$ cat config.mk
export PLATFORM = asap7
export DESIGN_NAME = rsa_run_ctrl_flat
export DESIGN_NICKNAME = d
export VERILOG_FILES = /design/src/rtl/rsa_ctrl_pkg.sv /design/src/rtl/rsa_run_ctrl_if.sv /design/src/rtl/rsa_ctrl_regs.sv /design/src/rtl/rsa_run_ctrl.sv /design/src/flat_wrapper.sv
export SDC_FILE = /design/constraint.sdc
export NUM_CORES = 1
export LEC_CHECK = 0
export BUFFER_PORTS_ARGS = -buffer_cell BUFx4_ASAP7_75t_R
export CAP_MARGIN = 20
export CORE_MARGIN = 1
export CORE_UTILIZATION = 30
export CORNER = WC
export DETAILED_ROUTE_END_ITERATION = 8
export PLACE_DENSITY_LB_ADDON = 0.05
export RECOVER_POWER = 25
export SETUP_SLACK_MARGIN = 10.0
export SLEW_MARGIN = 0
export SYNTH_ARGS = -nofsm -noshare
export SYNTH_HDL_FRONTEND = slang
export SYNTH_SLANG_ARGS = --single-unit
$ cat constraint.sdc
# times in ps, capacitances in fF
create_clock -name S_AXI_ACLK -period 2100 [get_ports S_AXI_ACLK]
set_input_delay 210 -clock S_AXI_ACLK [delete_from_list [all_inputs] [get_ports S_AXI_ACLK]]
set_output_delay 210 -clock S_AXI_ACLK [all_outputs]
set_load 1 [all_outputs]
$ cat src/rtl/rsa_ctrl_pkg.sv
// rsa_ctrl_pkg: shared states, default register map and STATUS layout for rsa_run_ctrl
package rsa_ctrl_pkg;
  typedef enum logic [1:0] {IDLE, LAUNCH, ARM, WAIT} state_t;
  localparam int CNT_W = 8;
  localparam logic [15:0] DEF_START_ADDR = 16'hFFFC;
  localparam logic [15:0] DEF_KEY_ADDR = 16'hFFF8;
  localparam logic [15:0] DEF_STATUS_ADDR = 16'hFFF4;
  localparam logic [15:0] DEF_RESULT_ADDR = 16'hFFF0;
  localparam logic [15:0] DEF_REPEAT_ADDR = 16'hFFEC;
  localparam logic [15:0] DEF_CYCLES_ADDR = 16'hFFE8;
  localparam int ST_BUSY = 0;
  localparam int ST_DONE = 1;
  localparam int ST_TIMEOUT = 2;
  localparam int ST_RUN_LSB = 8;
endpackage

$ cat src/rtl/rsa_run_ctrl_if.sv
// rsa_run_ctrl_if: simple-bus write/read port of the run controller
interface rsa_run_ctrl_if #(parameter int ADDR_WIDTH = 16, parameter int DATA_WIDTH = 32);
  logic wr;
  logic [ADDR_WIDTH-1:0] wrAddr;
  logic [DATA_WIDTH-1:0] wrData;
  logic rd;
  logic [ADDR_WIDTH-1:0] rdAddr;
  logic [DATA_WIDTH-1:0] rdData;
  modport master (output wr, wrAddr, wrData, rd, rdAddr, input rdData);
  modport slave (input wr, wrAddr, wrData, rd, rdAddr, output rdData);
endinterface

$ cat src/rtl/rsa_ctrl_regs.sv
// rsa_ctrl_regs: bus decode, key/repeat registers and combinational read mux
module rsa_ctrl_regs import rsa_ctrl_pkg::*; #(
  parameter int ADDR_WIDTH = 16,
  parameter int DATA_WIDTH = 32,
  parameter int KEY_SEL_WIDTH = 2,
  parameter logic [ADDR_WIDTH-1:0] START_ADDR = ADDR_WIDTH'(DEF_START_ADDR),
  parameter logic [ADDR_WIDTH-1:0] KEY_ADDR = ADDR_WIDTH'(DEF_KEY_ADDR),
  parameter logic [ADDR_WIDTH-1:0] STATUS_ADDR = ADDR_WIDTH'(DEF_STATUS_ADDR),
  parameter logic [ADDR_WIDTH-1:0] RESULT_ADDR = ADDR_WIDTH'(DEF_RESULT_ADDR),
  parameter logic [ADDR_WIDTH-1:0] REPEAT_ADDR = ADDR_WIDTH'(DEF_REPEAT_ADDR),
  parameter logic [ADDR_WIDTH-1:0] CYCLES_ADDR = ADDR_WIDTH'(DEF_CYCLES_ADDR)
) (
  input logic clk,
  input logic rst_n,
  rsa_run_ctrl_if.slave bus,
  input logic busy,
  input logic done,
  input logic timeout,
  input logic [CNT_W-1:0] run_cnt,
  input logic [DATA_WIDTH-1:0] result,
  input logic [DATA_WIDTH-1:0] cycles,
  output logic [KEY_SEL_WIDTH-1:0] key_sel,
  output logic [CNT_W-1:0] rep,
  output logic start_req,
  output logic abort_req
);
  logic [DATA_WIDTH-1:0] status;
  logic start_wr, unused_wr;
  assign unused_wr = ^bus.wrData[DATA_WIDTH-1:CNT_W];
  assign start_wr = bus.wr && bus.wrAddr == START_ADDR;
  // abort takes precedence, so a start with both bits set never launches
  assign abort_req = start_wr && bus.wrData[1];
  assign start_req = start_wr && bus.wrData[0] && !bus.wrData[1];
  always_ff @(posedge clk or negedge rst_n)
    if (!rst_n) begin
      key_sel <= '0;
      rep <= CNT_W'(1);
    end else if (bus.wr && !busy) begin
      if (bus.wrAddr == KEY_ADDR) key_sel <= bus.wrData[KEY_SEL_WIDTH-1:0];
      if (bus.wrAddr == REPEAT_ADDR) rep <= bus.wrData[CNT_W-1:0];
    end
  always_comb begin
    status = '0;
    status[ST_BUSY] = busy;
    status[ST_DONE] = done;
    status[ST_TIMEOUT] = timeout;
    status[ST_RUN_LSB +: CNT_W] = run_cnt;
  end
  assign bus.rdData = !bus.rd ? '0 :
                      bus.rdAddr == STATUS_ADDR ? status :
                      bus.rdAddr == RESULT_ADDR ? result :
                      bus.rdAddr == CYCLES_ADDR ? cycles :
                      bus.rdAddr == KEY_ADDR ? DATA_WIDTH'(key_sel) :
                      bus.rdAddr == REPEAT_ADDR ? DATA_WIDTH'(rep) : '0;
endmodule

$ cat src/rtl/rsa_run_ctrl.sv
// rsa_run_ctrl: launches the RSA core repeatedly on a key slot and captures the last result.
// Define RSA_CTRL_TIMEOUT_EN to add a WAIT watchdog of TIMEOUT_CYCLES.
module rsa_run_ctrl import rsa_ctrl_pkg::*; #(
`ifdef RSA_CTRL_TIMEOUT_EN
  parameter int TIMEOUT_CYCLES = 100000,
`endif
  parameter int ADDR_WIDTH = 16,
  parameter int DATA_WIDTH = 32,
  parameter int KEY_SEL_WIDTH = 2,
  parameter logic [ADDR_WIDTH-1:0] START_ADDR = ADDR_WIDTH'(DEF_START_ADDR),
  parameter logic [ADDR_WIDTH-1:0] KEY_ADDR = ADDR_WIDTH'(DEF_KEY_ADDR),
  parameter logic [ADDR_WIDTH-1:0] STATUS_ADDR = ADDR_WIDTH'(DEF_STATUS_ADDR),
  parameter logic [ADDR_WIDTH-1:0] RESULT_ADDR = ADDR_WIDTH'(DEF_RESULT_ADDR),
  parameter logic [ADDR_WIDTH-1:0] REPEAT_ADDR = ADDR_WIDTH'(DEF_REPEAT_ADDR),
  parameter logic [ADDR_WIDTH-1:0] CYCLES_ADDR = ADDR_WIDTH'(DEF_CYCLES_ADDR)
) (
  input logic S_AXI_ACLK,
  input logic S_AXI_ARESETN,
  rsa_run_ctrl_if.slave bus,
  output logic [KEY_SEL_WIDTH-1:0] key_sel,
  output logic core_reset,
  input logic core_ready,
  input logic [DATA_WIDTH-1:0] core_result,
  output logic rec_start
);
  state_t state, nxt;
  logic [CNT_W-1:0] rep, run_cnt;
  logic [DATA_WIDTH-1:0] result, cycles;
  logic busy, done, timeout, tmo, start_req, abort_req, last;
  assign busy = state != IDLE;
  assign core_reset = state == LAUNCH;
  assign rec_start = state == LAUNCH;
  // a repeat of 0 still satisfies this after one run
  assign last = ({1'b0, run_cnt} + 1'b1) >= {1'b0, rep};
  rsa_ctrl_regs #(
    .ADDR_WIDTH(ADDR_WIDTH), .DATA_WIDTH(DATA_WIDTH), .KEY_SEL_WIDTH(KEY_SEL_WIDTH),
    .START_ADDR(START_ADDR), .KEY_ADDR(KEY_ADDR), .STATUS_ADDR(STATUS_ADDR),
    .RESULT_ADDR(RESULT_ADDR), .REPEAT_ADDR(REPEAT_ADDR), .CYCLES_ADDR(CYCLES_ADDR)
  ) u_regs (
    .clk(S_AXI_ACLK), .rst_n(S_AXI_ARESETN), .bus(bus), .busy(busy), .done(done),
    .timeout(timeout), .run_cnt(run_cnt), .result(result), .cycles(cycles),
    .key_sel(key_sel), .rep(rep), .start_req(start_req), .abort_req(abort_req)
  );
  always_comb begin
    nxt = state;
    if (busy && abort_req) nxt = IDLE;
    else
      case (state)
        IDLE: nxt = start_req ? LAUNCH : IDLE;
        LAUNCH: nxt = ARM;
        ARM: nxt = WAIT;
        WAIT: nxt = core_ready ? (last ? IDLE : LAUNCH) : (tmo ? IDLE : WAIT);
        default: nxt = IDLE;
      endcase
  end
  always_ff @(posedge S_AXI_ACLK or negedge S_AXI_ARESETN)
    if (!S_AXI_ARESETN) begin
      state <= IDLE;
      result <= '0;
      cycles <= '0;
      run_cnt <= '0;
      done <= 1'b0;
    end else begin
      state <= nxt;
      if (state == IDLE && start_req) begin
        cycles <= '0;
        run_cnt <= '0;
        done <= 1'b0;
      end else if (state == WAIT && !abort_req) begin
        cycles <= core_ready && !last ? '0 : &cycles ? cycles : cycles + 1'b1;
        if (core_ready) begin
          result <= core_result;
          run_cnt <= run_cnt + 1'b1;
          done <= last;
        end
      end
    end
`ifdef RSA_CTRL_TIMEOUT_EN
  assign tmo = state == WAIT && !core_ready && !abort_req && cycles >= DATA_WIDTH'(TIMEOUT_CYCLES - 1);
  always_ff @(posedge S_AXI_ACLK or negedge S_AXI_ARESETN)
    if (!S_AXI_ARESETN) timeout <= 1'b0;
    else if (state == IDLE && start_req) timeout <= 1'b0;
    else if (tmo) timeout <= 1'b1;
`else
  assign tmo = 1'b0;
  assign timeout = 1'b0;
`endif
endmodule

$ cat src/flat_wrapper.sv
// flat-port wrapper written by rule: the top's interface ports become plain ports
module rsa_run_ctrl_flat import rsa_ctrl_pkg::*;
#(

  parameter int ADDR_WIDTH = 16,
  parameter int DATA_WIDTH = 32,
  parameter int KEY_SEL_WIDTH = 2,
  parameter logic [ADDR_WIDTH-1:0] START_ADDR = ADDR_WIDTH'(DEF_START_ADDR),
  parameter logic [ADDR_WIDTH-1:0] KEY_ADDR = ADDR_WIDTH'(DEF_KEY_ADDR),
  parameter logic [ADDR_WIDTH-1:0] STATUS_ADDR = ADDR_WIDTH'(DEF_STATUS_ADDR),
  parameter logic [ADDR_WIDTH-1:0] RESULT_ADDR = ADDR_WIDTH'(DEF_RESULT_ADDR),
  parameter logic [ADDR_WIDTH-1:0] REPEAT_ADDR = ADDR_WIDTH'(DEF_REPEAT_ADDR),
  parameter logic [ADDR_WIDTH-1:0] CYCLES_ADDR = ADDR_WIDTH'(DEF_CYCLES_ADDR)
)
  (S_AXI_ACLK, S_AXI_ARESETN, key_sel, core_reset, core_ready, core_result, rec_start, bus_wr, bus_wrAddr, bus_wrData, bus_rd, bus_rdAddr, bus_rdData);
  rsa_run_ctrl_if #(.ADDR_WIDTH(ADDR_WIDTH), .DATA_WIDTH(DATA_WIDTH)) bus_i ();
  input logic S_AXI_ACLK;
  input logic S_AXI_ARESETN;
  output logic [KEY_SEL_WIDTH-1:0] key_sel;
  output logic core_reset;
  input logic core_ready;
  input logic [DATA_WIDTH-1:0] core_result;
  output logic rec_start;
  input wire logic [$bits(bus_i.wr)-1:0] bus_wr;
  input wire logic [$bits(bus_i.wrAddr)-1:0] bus_wrAddr;
  input wire logic [$bits(bus_i.wrData)-1:0] bus_wrData;
  input wire logic [$bits(bus_i.rd)-1:0] bus_rd;
  input wire logic [$bits(bus_i.rdAddr)-1:0] bus_rdAddr;
  output wire logic [$bits(bus_i.rdData)-1:0] bus_rdData;
  assign bus_i.wr = bus_wr;
  assign bus_i.wrAddr = bus_wrAddr;
  assign bus_i.wrData = bus_wrData;
  assign bus_i.rd = bus_rd;
  assign bus_i.rdAddr = bus_rdAddr;
  assign bus_rdData = bus_i.rdData;
  rsa_run_ctrl #(.ADDR_WIDTH(ADDR_WIDTH), .DATA_WIDTH(DATA_WIDTH), .KEY_SEL_WIDTH(KEY_SEL_WIDTH), .START_ADDR(START_ADDR), .KEY_ADDR(KEY_ADDR), .STATUS_ADDR(STATUS_ADDR), .RESULT_ADDR(RESULT_ADDR), .REPEAT_ADDR(REPEAT_ADDR), .CYCLES_ADDR(CYCLES_ADDR)) u_core (.S_AXI_ACLK(S_AXI_ACLK), .S_AXI_ARESETN(S_AXI_ARESETN), .bus(bus_i), .key_sel(key_sel), .core_reset(core_reset), .core_ready(core_ready), .core_result(core_result), .rec_start(rec_start));
endmodule
---- Word level (Yosys, flattened, before mapping) ----
Index checks and enable logic that the tools add are counted.
word-level totals
  word-level logic and storage cells ...... 68
  flip-flop bits (word level) ............. 85
  output and inout port bits .............. 36
  input bits .............................. 101
cells by class
  reductions and logical operators ........ 23
  equality and inequality tests ........... 12
  $lt $le $gt $ge ......................... 1
  add/sub/neg operators ................... 3
  bitwise logic cells ..................... 1
  multiplexer cells ....................... 21
operators with widths
  operator                                              count
  two-way mux 32 bit                                    8
  equality test 16 bit (second input constant)          8
  two-way mux 8 bit                                     5
  adder 32 x 1 -> 32 bit (second input constant)        1
  AND reduction 32 bit                                  1
  adder 8 x 1 -> 9 bit (second input constant)          1
  greater-or-equal comparator 9 x 8 -> 1 bit            1
  logical AND 1 bit                                     9
  adder 8 x 1 -> 8 bit (second input constant)          1
  case mux 2 bit (4 select lines)                       1
  AND reduction 2 bit                                   4
  nonzero test 2 bit                                    3
  two-way mux 1 bit                                     5
  equality test 2 bit (second input constant)           2
  logical NOT 1 bit                                     4
  two-way mux 2 bit                                     2
  != test 3 x 1 -> 1 bit (second input constant)        1
  AND reduction 3 bit                                   1
  equality test 2 x 1 -> 1 bit (second input constant)  1
  logical NOT 2 bit                                     1
  inverter 1 bit                                        1

---- Depth between registers and ports, before layout ----
Gate-level depths: netlist of run 1.
  depth in word-level cells ............... 7
  mapped depth ............................ 14
  mapped depth without buffers ............ 10

---- Modules after synthesis ----
From an unflattened synthesis of run 1, not the netlist that was laid out.
unflattened totals
  cells, all modules ...................... 652
  area, all modules ....................... 83.616 um^2
by module, submodules not included
  module         area each (um^2)  times used  cells each  seq. area each (um^2)
  rsa_run_ctrl   62.082            1           468         28.431
  rsa_ctrl_regs  21.535            1           184         3.791

---- Worst setup path after synthesis of run 1 ----
OpenSTA, ideal clock, no wires.
  path kind ............................... input -> output
  start point ............................. input bus_rdAddr[6]
  end point ............................... output bus_rdData[0]
  stages .................................. 9
  buffers on the path ..................... 1
  data required time ...................... 1890.0 ps
  arrival time ............................ 553.6 ps
  path slack .............................. 1336.4 ps
  cell sequence ........................... AND3x1 -> AND4x1 -> AND4x1 -> AND3x1 -> NAND2x1 -> OA211x2 -> INVx1 -> OA211x2 -> BUFx2
between the ends
  longest elaborated chain between the ends .. 7
  elaborated cells between the ends (all ways) .. 11
  those cells by class .................... 5 x eq/ne; 6 x mux
ends and longest elaborated chain
  item                  line                 source
  from (decl)           flat_wrapper.sv:28   input wire logic [$bits(bus_i.rdAddr)-1:0] bus_rdAddr;
  equality test 16 bit  rsa_ctrl_regs.sv:54  bus.rdAddr == REPEAT_ADDR ? DATA_WIDTH'(rep) : '0;
  two-way mux 8 bit     rsa_ctrl_regs.sv:54
  two-way mux 8 bit     rsa_ctrl_regs.sv:53  bus.rdAddr == KEY_ADDR ? DATA_WIDTH'(key_sel) :
  two-way mux 32 bit    rsa_ctrl_regs.sv:52  bus.rdAddr == CYCLES_ADDR ? cycles :
  two-way mux 32 bit    rsa_ctrl_regs.sv:51  bus.rdAddr == RESULT_ADDR ? result :
  two-way mux 32 bit *  rsa_ctrl_regs.sv:50  bus.rdAddr == STATUS_ADDR ? status :
  two-way mux 32 bit *  rsa_ctrl_regs.sv:49  assign bus.rdData = !bus.rd ? '0 :
  to (decl)             flat_wrapper.sv:29   output wire logic [$bits(bus_i.rdData)-1:0] bus_rdData;
Mark *: on every way between the ends. The rest lies on a longest branch, timed or not.

---- Final worst setup path of run 1 ----
Same ends and word-level chain as after synthesis.

==> results of run 1 <==
[synth_stat cells, types with 2 or more instances]
master,count
AOI21x1,7
DFFASRHQNx1,85
OAI21x1,9
AO221x1,2
OR2x2,12
OAI22x1,12
OR5x1,5
AND5x1,7
NAND2x1,25
AO32x1,5
NAND3x1,2
INVx1,47
OR3x1,21
AND2x2,21
OA21x2,36
AOI211x1,4
NOR3x1,4
BUFx6f,3
OR4x1,13
BUFx3,7
AND3x1,35
NOR2x1,84
AND4x1,34
AO21x1,61
OA211x2,9
BUFx2,40
OA222x2,15
OA22x2,18
[layer usage]
metal,wire [um],vias up,track usage
M7,0,-,0
M6,0,0,0
M5,72,0,0.0212
M4,186,73,0.0275
M3,1080,393,0.150
M2,1070,3951,0.212
M1,-,2514,-
[flip-flops by register name (all words and copies together) (netlist names)]
name and flops:
u_core.u_regs.rep 8, u_core.u_regs.key_sel 2, u_core.state 2, u_core.cycles 32, u_core.done 1, u_core.run_cnt 8, u_core.result 32
[report_power, final]
group          switching, mW  leakage [nW]  internal (mW)
Clock                 0.0133          35.1         0.0132
Combinational         0.0353           908         0.0366
Sequential            0.0182           198         0.0529
Total                 0.0669          1140          0.103
[critical path, delay by kind of cell]
family          cells  cell delay (ps)
simple gates        5              261
buf+inv             4              165
compound gates      2              109
[how the worst min path moves through the flow]
stage,from,endpoint,slack (ps)
after global routing,u_core.result[20],u_core.result[20],113
after CTS,u_core.result[1],u_core.result[1],112
after floorplan,u_core.cycles[17],u_core.cycles[17],107
after global placement,u_core.result[3],u_core.result[3],112
final,u_core.result[3],u_core.result[3],112
after detailed placement,u_core.result[1],u_core.result[1],111
[through the flow]
| step | worst slack [ps] | instance area (sq um) | hold slack, ps | total power, mW |
|---|---|---|---|---|
| floorplan | 1336 | 88.3 | 107 | 0.133 |
| finish | 1142 | 102 | 112 | 0.171 |
| detailed placement | 1144 | 99.8 | 111 | 0.145 |
| CTS | 1144 | 102 | 112 | 0.171 |
| global placement | 1143 | 99.8 | 112 | 0.144 |
| global route | 1123 | 102 | 113 | 0.177 |
[area by class of cell]
cell class	count	area share
Multi-Input combinational cell	448	0.454
Sequential cell	85	0.317
Clock buffer	15	0.0185
Inverter	47	0.0202
Tie cell	85	0.0365
Clock inverter	1	0.000860
Tap cell	122	0.0350
Timing Repair Buffer	120	0.118
[cell families after synthesis]
| logic type | after synthesis | synth area share |
|---|---|---|
| and+or+nand+nor | 267 | 0.297 |
| AOI/OAI and AO/OA | 178 | 0.242 |
| buffers and inverters | 98 | 0.0725 |
| DFF | 85 | 0.381 |
| xor gates and xnor gates | 2 | 0.00396 |
| adders and majority gates | 1 | 0.00241 |
| other | 1 | 0.000517 |
==> run metrics, run 1 <==
hold depth=2; Setup CP Type=primary input to output port; post-synth top area cell=DFFASRHQNx1; Setup Skew=8.03 ps; core area=276 sq um; vias per inst=7.51; diode count=0; Syn Area/Cell=0.134 sq um; setup violators final=0; first-pass GRT wire length=3.58 mm; CP peak stage delay=87 ps; worst skew pair latency=97 ps; first-pass iteration count of the detailed router=4; crit path DAT=748 ps; Multi-input gate area=46.2 sq um; Slew Limit Fails=51; Worst-path clk slew=37 ps; routed wire length=2.41 mm; Post CTS Setup Buffer Count=0; gpl congestion=0.553; max-cap violations=0; total track usage=0.0832; Mapped Cells=632; Setup TNS=0 ps; Clock Tree Buf Depth=2; failing checks=max-slew violations; min cycle time layout=958 ps; Initial Util=0.307; Synth area leaders=DFFASRHQNx1 (38%), NOR2x1 (8.7%), AO21x1 (6.3%); FF-to-FF End=u_core.cycles[0]; Fmax achieved=1040 MHz; Die Width=18.8 um; Worst Tran Pin Value=377 ps; P&R area growth vs syn=20.3%; Synth Flop Type=DFFASRHQNx1; critical path's slowest cell=BUFx2; nets@finish=898; CP startpoint=bus_rdAddr[6]; Period Utilization, post-route=0.456; YS warnings=1; relative slew slack=-0.177; ANT nets after route=0; CTS Hold Bufs=0; die area=353 sq um; vias in the first global route=6190; I/O pin cnt=137; status=finished with violations; startpoint types=primary input; root buf cell=BUFx4; Worst Hold Class=register to register; post-synthesis sequential area ratio=0.381; most frequent cells in the layout=BUFx4 (120), DFFASRHQNx1 (85), TIEHIx1 (85), NOR2x1 (84), AO21x1 (60); HPWL after DPL=1.76 mm; RR Startpoint=u_core.run_cnt[1]; Cell variety after synth=37; post-cts sizing count=0; CTS buffer count=9; Cell Chain, Critical Path=BUFx4, AND3x1, AND4x1, AND4x1, AND3x1, NAND2x1, BUFx2, OA211x2, INVx1, OA211x2, BUFx4; Hold Fails Final Rpt=0; IO buf count=112; Placed Cells=907; Post-Layout Cell Count=923; largest net degree at the start of global routing=75; RSZ-0062 raised after global routing=false; r2r worst-path depth=10; H-tree level count=3; P_leak=1140 nW; DR DRC count=0; Num Clock Sinks=85; CP endpoint=bus_rdData[0]; asr flop ratio synth=1.00; reg-to-reg slack, setup=1235 ps; Post-Route Utilization=0.369; crit path max fanout=20; Avg WL per Cell=2.61 um; worst vdd ir=0.000514 V; site row count=61; #FFs+latches synth=85; share of layout cells above drive strength 1=0.316; vias=6931; flip-flop and latch area=32.2 sq um; Cell Pwr Density=1680 nW/um^2; CTS tree=built; most common cell after layout, fill and taps aside=BUFx4; Mapped Area=84.6 sq um; Worst EP required=1890 ps; drt initial violations=201; top cell type's share of synthesized area=0.381; Die H=18.8 um; # fillers=1402; GRT Residual Overflow=0; Setup crit end kind=output port
No activity file was read; power rests on OpenSTA's default activity.
==> run 2, diff against run 1 <==
==> constraint.sdc (replaced) <==
# times in ps, capacitances in fF
create_clock -name S_AXI_ACLK -period 770 [get_ports S_AXI_ACLK]
set_input_delay 77 -clock S_AXI_ACLK [delete_from_list [all_inputs] [get_ports S_AXI_ACLK]]
set_output_delay 77 -clock S_AXI_ACLK [all_outputs]
set_load 1 [all_outputs]
==> run 2 against run 1 <==
Effect of this change: the flow still finishes with violations (max-slew violations); critical path depth is the same; hold slack got worse by 97 ps; critical endpoint is now u_core.cycles[7]; total power grew to 2.7 times the previous value; largest power group unchanged; via count increased by 1.4%; final cell count rose by 3.4%; global-route usage is essentially flat; routed wire length is 0.37% higher; die area did not move; critical path type is now register to register.
==> run metrics, run 2 (synthesized netlist as in run 1, its figures left out) <==
Hold WS=14.8 ps (-96.8 ps); first-pass GRT wire length=3.59 mm (+0.25%); internal power=0.276 mW (+170%); total track usage=0.0834 (+0.000200); Setup TNS=0 ps (unchanged); combinational share of power=0.483 (+0.056); Slew Limit Fails=57 (+12%); Die Width=18.8 um (unchanged); HPWL after DPL=1.84 mm (+4.4%); worst hold start=core_result[5]; worst vdd ir=0.00127 V (+150%); site row count=61 (unchanged); routed wire length=2.42 mm (+0.37%); gpl congestion=0.561 (+1.4%); IO buf count=112 (unchanged); most used cell, CP=AND5x1; sequential share of power=0.383 (-0.035); Fmax achieved=1350 MHz; crit path DAT=811 ps (+63 ps); root buf cell=BUFx4; Switching Share=0.403 (+0.0111); DR DRC count=0 (unchanged); worst skew pair latency=98 ps (about the same); Cell Pwr Density=4470 nW/um^2 (+170%); relative slew slack=-0.230 (-0.0522); Worst EP required=840 ps (-1050 ps); vias=7031 (+1.4%); Avg WL per Cell=2.54 um (-2.9%); Setup Skew=8.43 ps (+0.402 ps); H-tree level count=3 (unchanged); Largest regs=u_core.cycles (32), u_core.result (32); min cycle time layout=741 ps; vias in the first global route=6297 (+1.7%); Worst-path clk slew=43 ps (+6 ps); die area=353 sq um (unchanged); Setup CP Type=register to register; most frequent cells in the layout=BUFx4 (120), DFFASRHQNx1 (85), TIEHIx1 (85), NOR2x1 (84), AO21x1 (60); crit path max fanout=22 (+10%); first-pass iteration count of the detailed router=4 (unchanged); # fillers=1394 (-0.57%); critical path's slowest cell=DFFASRHQNx1; nets@finish=929 (+3.5%); largest net degree at the start of global routing=61 (-19%); max-cap violations=0 (unchanged); Clock power frac=0.134 (-0.021); CP startpoint=u_core.run_cnt[3]; most common cell after layout, fill and taps aside=BUFx4; GRT Residual Overflow=0 (unchanged); vias per inst=7.37 (-1.9%); Worst Tran Pin Value=393 ps (+16.7 ps); share of layout cells above drive strength 1=0.343 (+0.0267); drt initial violations=144 (-28%); switching power=0.187 mW (+180%); startpoint types=register; P&R area growth vs syn=22.6%; Clock Tree Buf Depth=2 (unchanged); Period Utilization, post-route=0.962; RSZ-0062 raised after global routing=false; CTS tree=built; P_leak=1170 nW (+2.8%); failing checks=max-slew violations; Worst Hold Class=primary input to register; ANT nets after route=0 (unchanged); Num Clock Sinks=85 (unchanged); Cell Chain, Critical Path=OR5x1, OR3x2, INVx1, FAx1, AOI211x1, AND5x1, OA21x2, OR2x6, BUFx3, AND5x1, OR4x2; CTS buffer count=9 (unchanged); status=finished with violations; Setup crit end kind=register; diode count=0 (unchanged); RR Startpoint=u_core.run_cnt[3]; I/O pin cnt=137 (unchanged); CP peak stage delay=114 ps (+28 ps); core area=276 sq um (unchanged); Hold Fails Final Rpt=0 (unchanged); Die H=18.8 um (unchanged); Initial Util=0.307 (unchanged); setup violators final=0 (unchanged)
run 2: cell types whose count changed in the layout (fill, tap and decap cells not counted), moves of 2 or more:
cell    previous run  this run
BUFx3              0         2
INVx3              0         3
BUFx10             4         0
BUFx2             10        38
INVx5              0         2
run 2: repair_timing:
item / in CTS / in global routing
gates resized for setup: 0 / 1
hold buffers: 1 / 0
setup buffers: 0 / 1
hold endpoints to repair: 28 / 0
endpoints found under the setup margin: 0 / 2
run 2: power groups by stage:
stage	clock network (mW)	logic, mW	registers (mW)
2_1_floorplan	0	0.186	0.176
3_3_place_gp	0	0.220	0.180
3_5_place_dp	0	0.222	0.180
4_1_cts	0.0633	0.223	0.177
5_1_grt	0.0664	0.235	0.180
6_report	0.0621	0.224	0.178
run 2: layout make-up:
| cell class | count | area (sq um) | share of cell area |
|---|---|---|---|
| Sequential cell | 85 | 32.2 | 0.311 |
| Tie cell | 85 | 3.72 | 0.0359 |
| Inverter | 47 | 2.06 | 0.0198 |
| Tap cell | 122 | 3.56 | 0.0343 |
| Clock buffer | 11 | 1.17 | 0.0112 |
| Timing Repair Buffer | 151 | 14.3 | 0.138 |
| Clock inverter | 5 | 0.423 | 0.00408 |
| Multi-Input combinational cell | 448 | 46.2 | 0.446 |
run 2: critical path, delay by kind of cell, from the launching register on:
family	cells	cell delay [ps]
buf+inv	2	78
flops	1	114
simple gates	6	361
fa+ha+maj	1	73
compound gates	2	82
run 2: per-layer routing:
| metal | GRT usage | vias to the layer above | wire length [um] |
|---|---|---|---|
| M1 | - | 2576 | - |
| M2 | 0.208 | 3973 | 1060 |
| M3 | 0.151 | 409 | 1090 |
| M4 | 0.0290 | 69 | 204 |
| M5 | 0.0227 | 2 | 74 |
| M6 | 0 | 2 | 0 |
| M7 | 0 | - | 0 |
run 2: path summary, 6_finish.rpt:
check / to / slack (ps) / cells past startpoint
setup / recovery: u_core.cycles[7] / 29 / 11
hold / removal: u_core.result[5] / 15 / 2
setup reg to reg: u_core.cycles[7] / 29 / 11
hold reg to reg: u_core.result[1] / 111 / 2
max in group asynchronous: u_core.result[12] / 444 / 3
min in group asynchronous: u_core.u_regs.key_sel[0] / 38 / 2
run 2: through the flow:
step / power (mW) / utilization / std cells / setup WS, ps / cell area (sq um)
floorplan: 0.362 / - / 716 / 26.3 / 88.3
global placement: 0.400 / 0.370 / 936 / 42.4 / 102
detailed placement: 0.403 / 0.370 / 936 / 40.4 / 102
CTS: 0.464 / 0.376 / 953 / 32.9 / 104
global route: 0.482 / 0.376 / 954 / 10.9 / 104
finish: 0.464 / 0.376 / 954 / 28.9 / 104
==> run 3, diff against run 2 <==
--- a/config.mk
+++ b/config.mk
@@ -11,6 +11,7 @@
 export CORE_UTILIZATION = 30
 export CORNER = WC
 export DETAILED_ROUTE_END_ITERATION = 8
+export MAX_ROUTING_LAYER = M5
 export PLACE_DENSITY_LB_ADDON = 0.05
 export RECOVER_POWER = 25
 export SETUP_SLACK_MARGIN = 10.0
==> run 3 against run 2 <==
Effect of this change: the flow still finishes with violations (max-slew violations); hold slack gained 1.4 ps; routed wire length grew 0.45%; sequential share of layout area shrank 0.078 points; die area is the same; register-to-register slack lost 3 ps; non-clock buffer count shrank 1; sequential power is essentially flat; utilization grew 0.095 points; setup slack lost 2.8 ps; via count shrank 1.6%; design area grew 0.25%; critical endpoint unchanged; largest power group unchanged.
==> run metrics, run 3 (synthesized netlist as in run 1, its figures left out) <==
Period Utilization, post-route=0.966 (+0.00365); most common cell after layout, fill and taps aside=BUFx4; drt initial violations=179 (+24%); Num Clock Sinks=85 (unchanged); first-pass iteration count of the detailed router=4 (unchanged); combinational share of power=0.479 (-0.004); RSZ-0062 raised after global routing=false; GRT Residual Overflow=0 (unchanged); Die Width=18.8 um (unchanged); H-tree level count=3 (unchanged); most used cell, CP=AND5x1; IO buf count=112 (unchanged); Cell Pwr Density=4480 nW/um^2 (+0.26%); I/O pin cnt=137 (unchanged); vias in the first global route=6408 (+1.8%); flip-flop and latch area=32.2 sq um (unchanged); CTS tree=built; worst hold start=core_result[5]; Worst Hold Class=primary input to register; P&R area growth vs syn=22.9%; delay-heaviest family, CP=simple AND/OR/NAND/NOR gates; P_leak=1170 nW (+0.16%); die area=353 sq um (unchanged); reg-to-reg slack, setup=26 ps (-3 ps); setup violators final=0 (unchanged); FF-to-FF End=u_core.cycles[7]; Worst-path clk slew=42 ps (about the same); Buf/Inv on CP=2 (unchanged); # fillers=1396 (+0.14%); critical path's slowest cell=DFFASRHQNx1; worst skew pair latency=97 ps (about the same); vias=6917 (-1.6%); relative slew slack=-0.257 (-0.0274); Die H=18.8 um (unchanged); RR Startpoint=u_core.run_cnt[3]; most frequent cells in the layout=BUFx4 (120), DFFASRHQNx1 (85), TIEHIx1 (85), NOR2x1 (84), AO21x1 (60); worst vdd ir=0.00129 V (+2.0%); r2r worst-path depth=11 (unchanged); Setup CP Type=register to register; Multi-input gate area=46.2 sq um (unchanged); failing checks=max-slew violations; CP peak stage delay=117 ps (+2 ps); Worst Tran Pin Value=402 ps (+8.77 ps); Fmax achieved=1340 MHz (-0.38%); Clock Tree Buf Depth=2 (unchanged); diode count=0 (unchanged); hold depth=2 (unchanged); CTS buffer count=9 (unchanged); site row count=61 (unchanged); Post CTS Setup Buffer Count=0 (unchanged); Hold Fails Final Rpt=0 (unchanged); HPWL after DPL=1.85 mm (+0.19%); root buf cell=BUFx4; Setup TNS=0 ps (unchanged); Initial Util=0.307 (unchanged); Setup crit end kind=register; ANT nets after route=0 (unchanged); Cell Chain, Critical Path=OR5x1, OR3x2, INVx1, FAx1, AOI211x1, AND5x1, OA21x2, OR2x6, BUFx3, AND5x1, OR4x2; status=finished with violations; total track usage=0.109 (+0.0258); Avg WL per Cell=2.55 um (+0.56%); startpoint types=register; Setup Skew=9.05 ps (+0.624 ps); switching power=0.186 mW (-0.57%); max-cap violations=0 (unchanged); Slew Limit Fails=57 (unchanged); Largest regs=u_core.cycles (32), u_core.result (32); Worst EP required=840 ps (about the same); nets@finish=928 (-0.11%); internal power=0.279 mW (+1.2%); gpl congestion=0.618 (+10%); sequential share of power=0.381 (-0.002); largest net degree at the start of global routing=61 (unchanged); crit path DAT=814 ps (+3 ps); routed wire length=2.43 mm (+0.45%); vias per inst=7.26 (-1.5%); Clock power frac=0.140 (+0.006); crit path max fanout=22 (unchanged); Hold Path Sink=u_core.result[5]; min cycle time layout=744 ps (+2.81 ps); Switching Share=0.398 (-0.00432); first-pass GRT wire length=3.60 mm (+0.45%); DR DRC count=0 (unchanged); core area=276 sq um (unchanged); share of layout cells above drive strength 1=0.342 (-0.000791); Hold WS=16.2 ps (+1.37 ps)
==> run 3: cell types whose count changed in the layout (fill, tap and decap cells not counted), sizes merged <==
cell	previous run	this run
CKINVDC	0	1
INV	52	50
==> run 3: worst max-delay path by stage <==
stage | slack [ps] | endpoint | start | depth (start not counted)
after floorplan | 26 | u_core.cycles[4] | u_core.run_cnt[4] | 14
after detailed placement | 40 | u_core.cycles[0] | u_core.run_cnt[3] | 10
after global routing | 13 | u_core.cycles[7] | u_core.run_cnt[3] | 11
after global placement | 42 | u_core.cycles[0] | u_core.run_cnt[3] | 10
final | 26 | u_core.cycles[7] | u_core.run_cnt[3] | 11
after CTS | 31 | u_core.cycles[0] | u_core.run_cnt[3] | 10
==> run 3: metal layers <==
metal	vias up	GRT usage	share of wire	routed length [um]
M7	-	-	0	0
M6	0	-	0	0
M5	0	0.0215	0.029	70
M4	65	0.0279	0.088	213
M3	364	0.155	0.45	1090
M2	3914	0.207	0.43	1060
M1	2574	-	-	-
==> run 3: final cells by class <==
class | instances | share of cell area
Multi-Input combinational cell | 448 | 0.445
Inverter | 47 | 0.0198
Clock inverter | 4 | 0.00533
Clock buffer | 12 | 0.0132
Tap cell | 122 | 0.0342
Tie cell | 85 | 0.0358
Sequential cell | 85 | 0.310
Timing Repair Buffer | 150 | 0.137
==> run 3: power by group through the flow <==
stage	clock [mW]	sequential, mW	combinational, mW
after detailed placement	0	0.180	0.223
after global placement	0	0.180	0.220
final	0.0651	0.178	0.223
after global routing	0.0700	0.180	0.235
after floorplan	0	0.176	0.186
after CTS	0.0669	0.177	0.224
==> run 3: timing repair <==
| action | 4_1_cts | 5_1_grt |
|---|---|---|
| resized for setup | 0 | 1 |
| hold buffers | 1 | 0 |
| hold endpoints to repair | 28 | 0 |
| setup endpoints to repair | 0 | 1 |
==> run 3: metrics by stage <==
stage	instances	setup slack [ps]	total power, mW	instance area (sq um)	utilization
6_report	953	26.1	0.466	104	0.377
3_3_place_gp	936	42.1	0.400	102	0.370
3_5_place_dp	936	40.2	0.403	102	0.370
4_1_cts	953	31.5	0.468	104	0.377
2_1_floorplan	716	26.3	0.362	88.3	-
5_1_grt	953	13.0	0.485	104	0.377
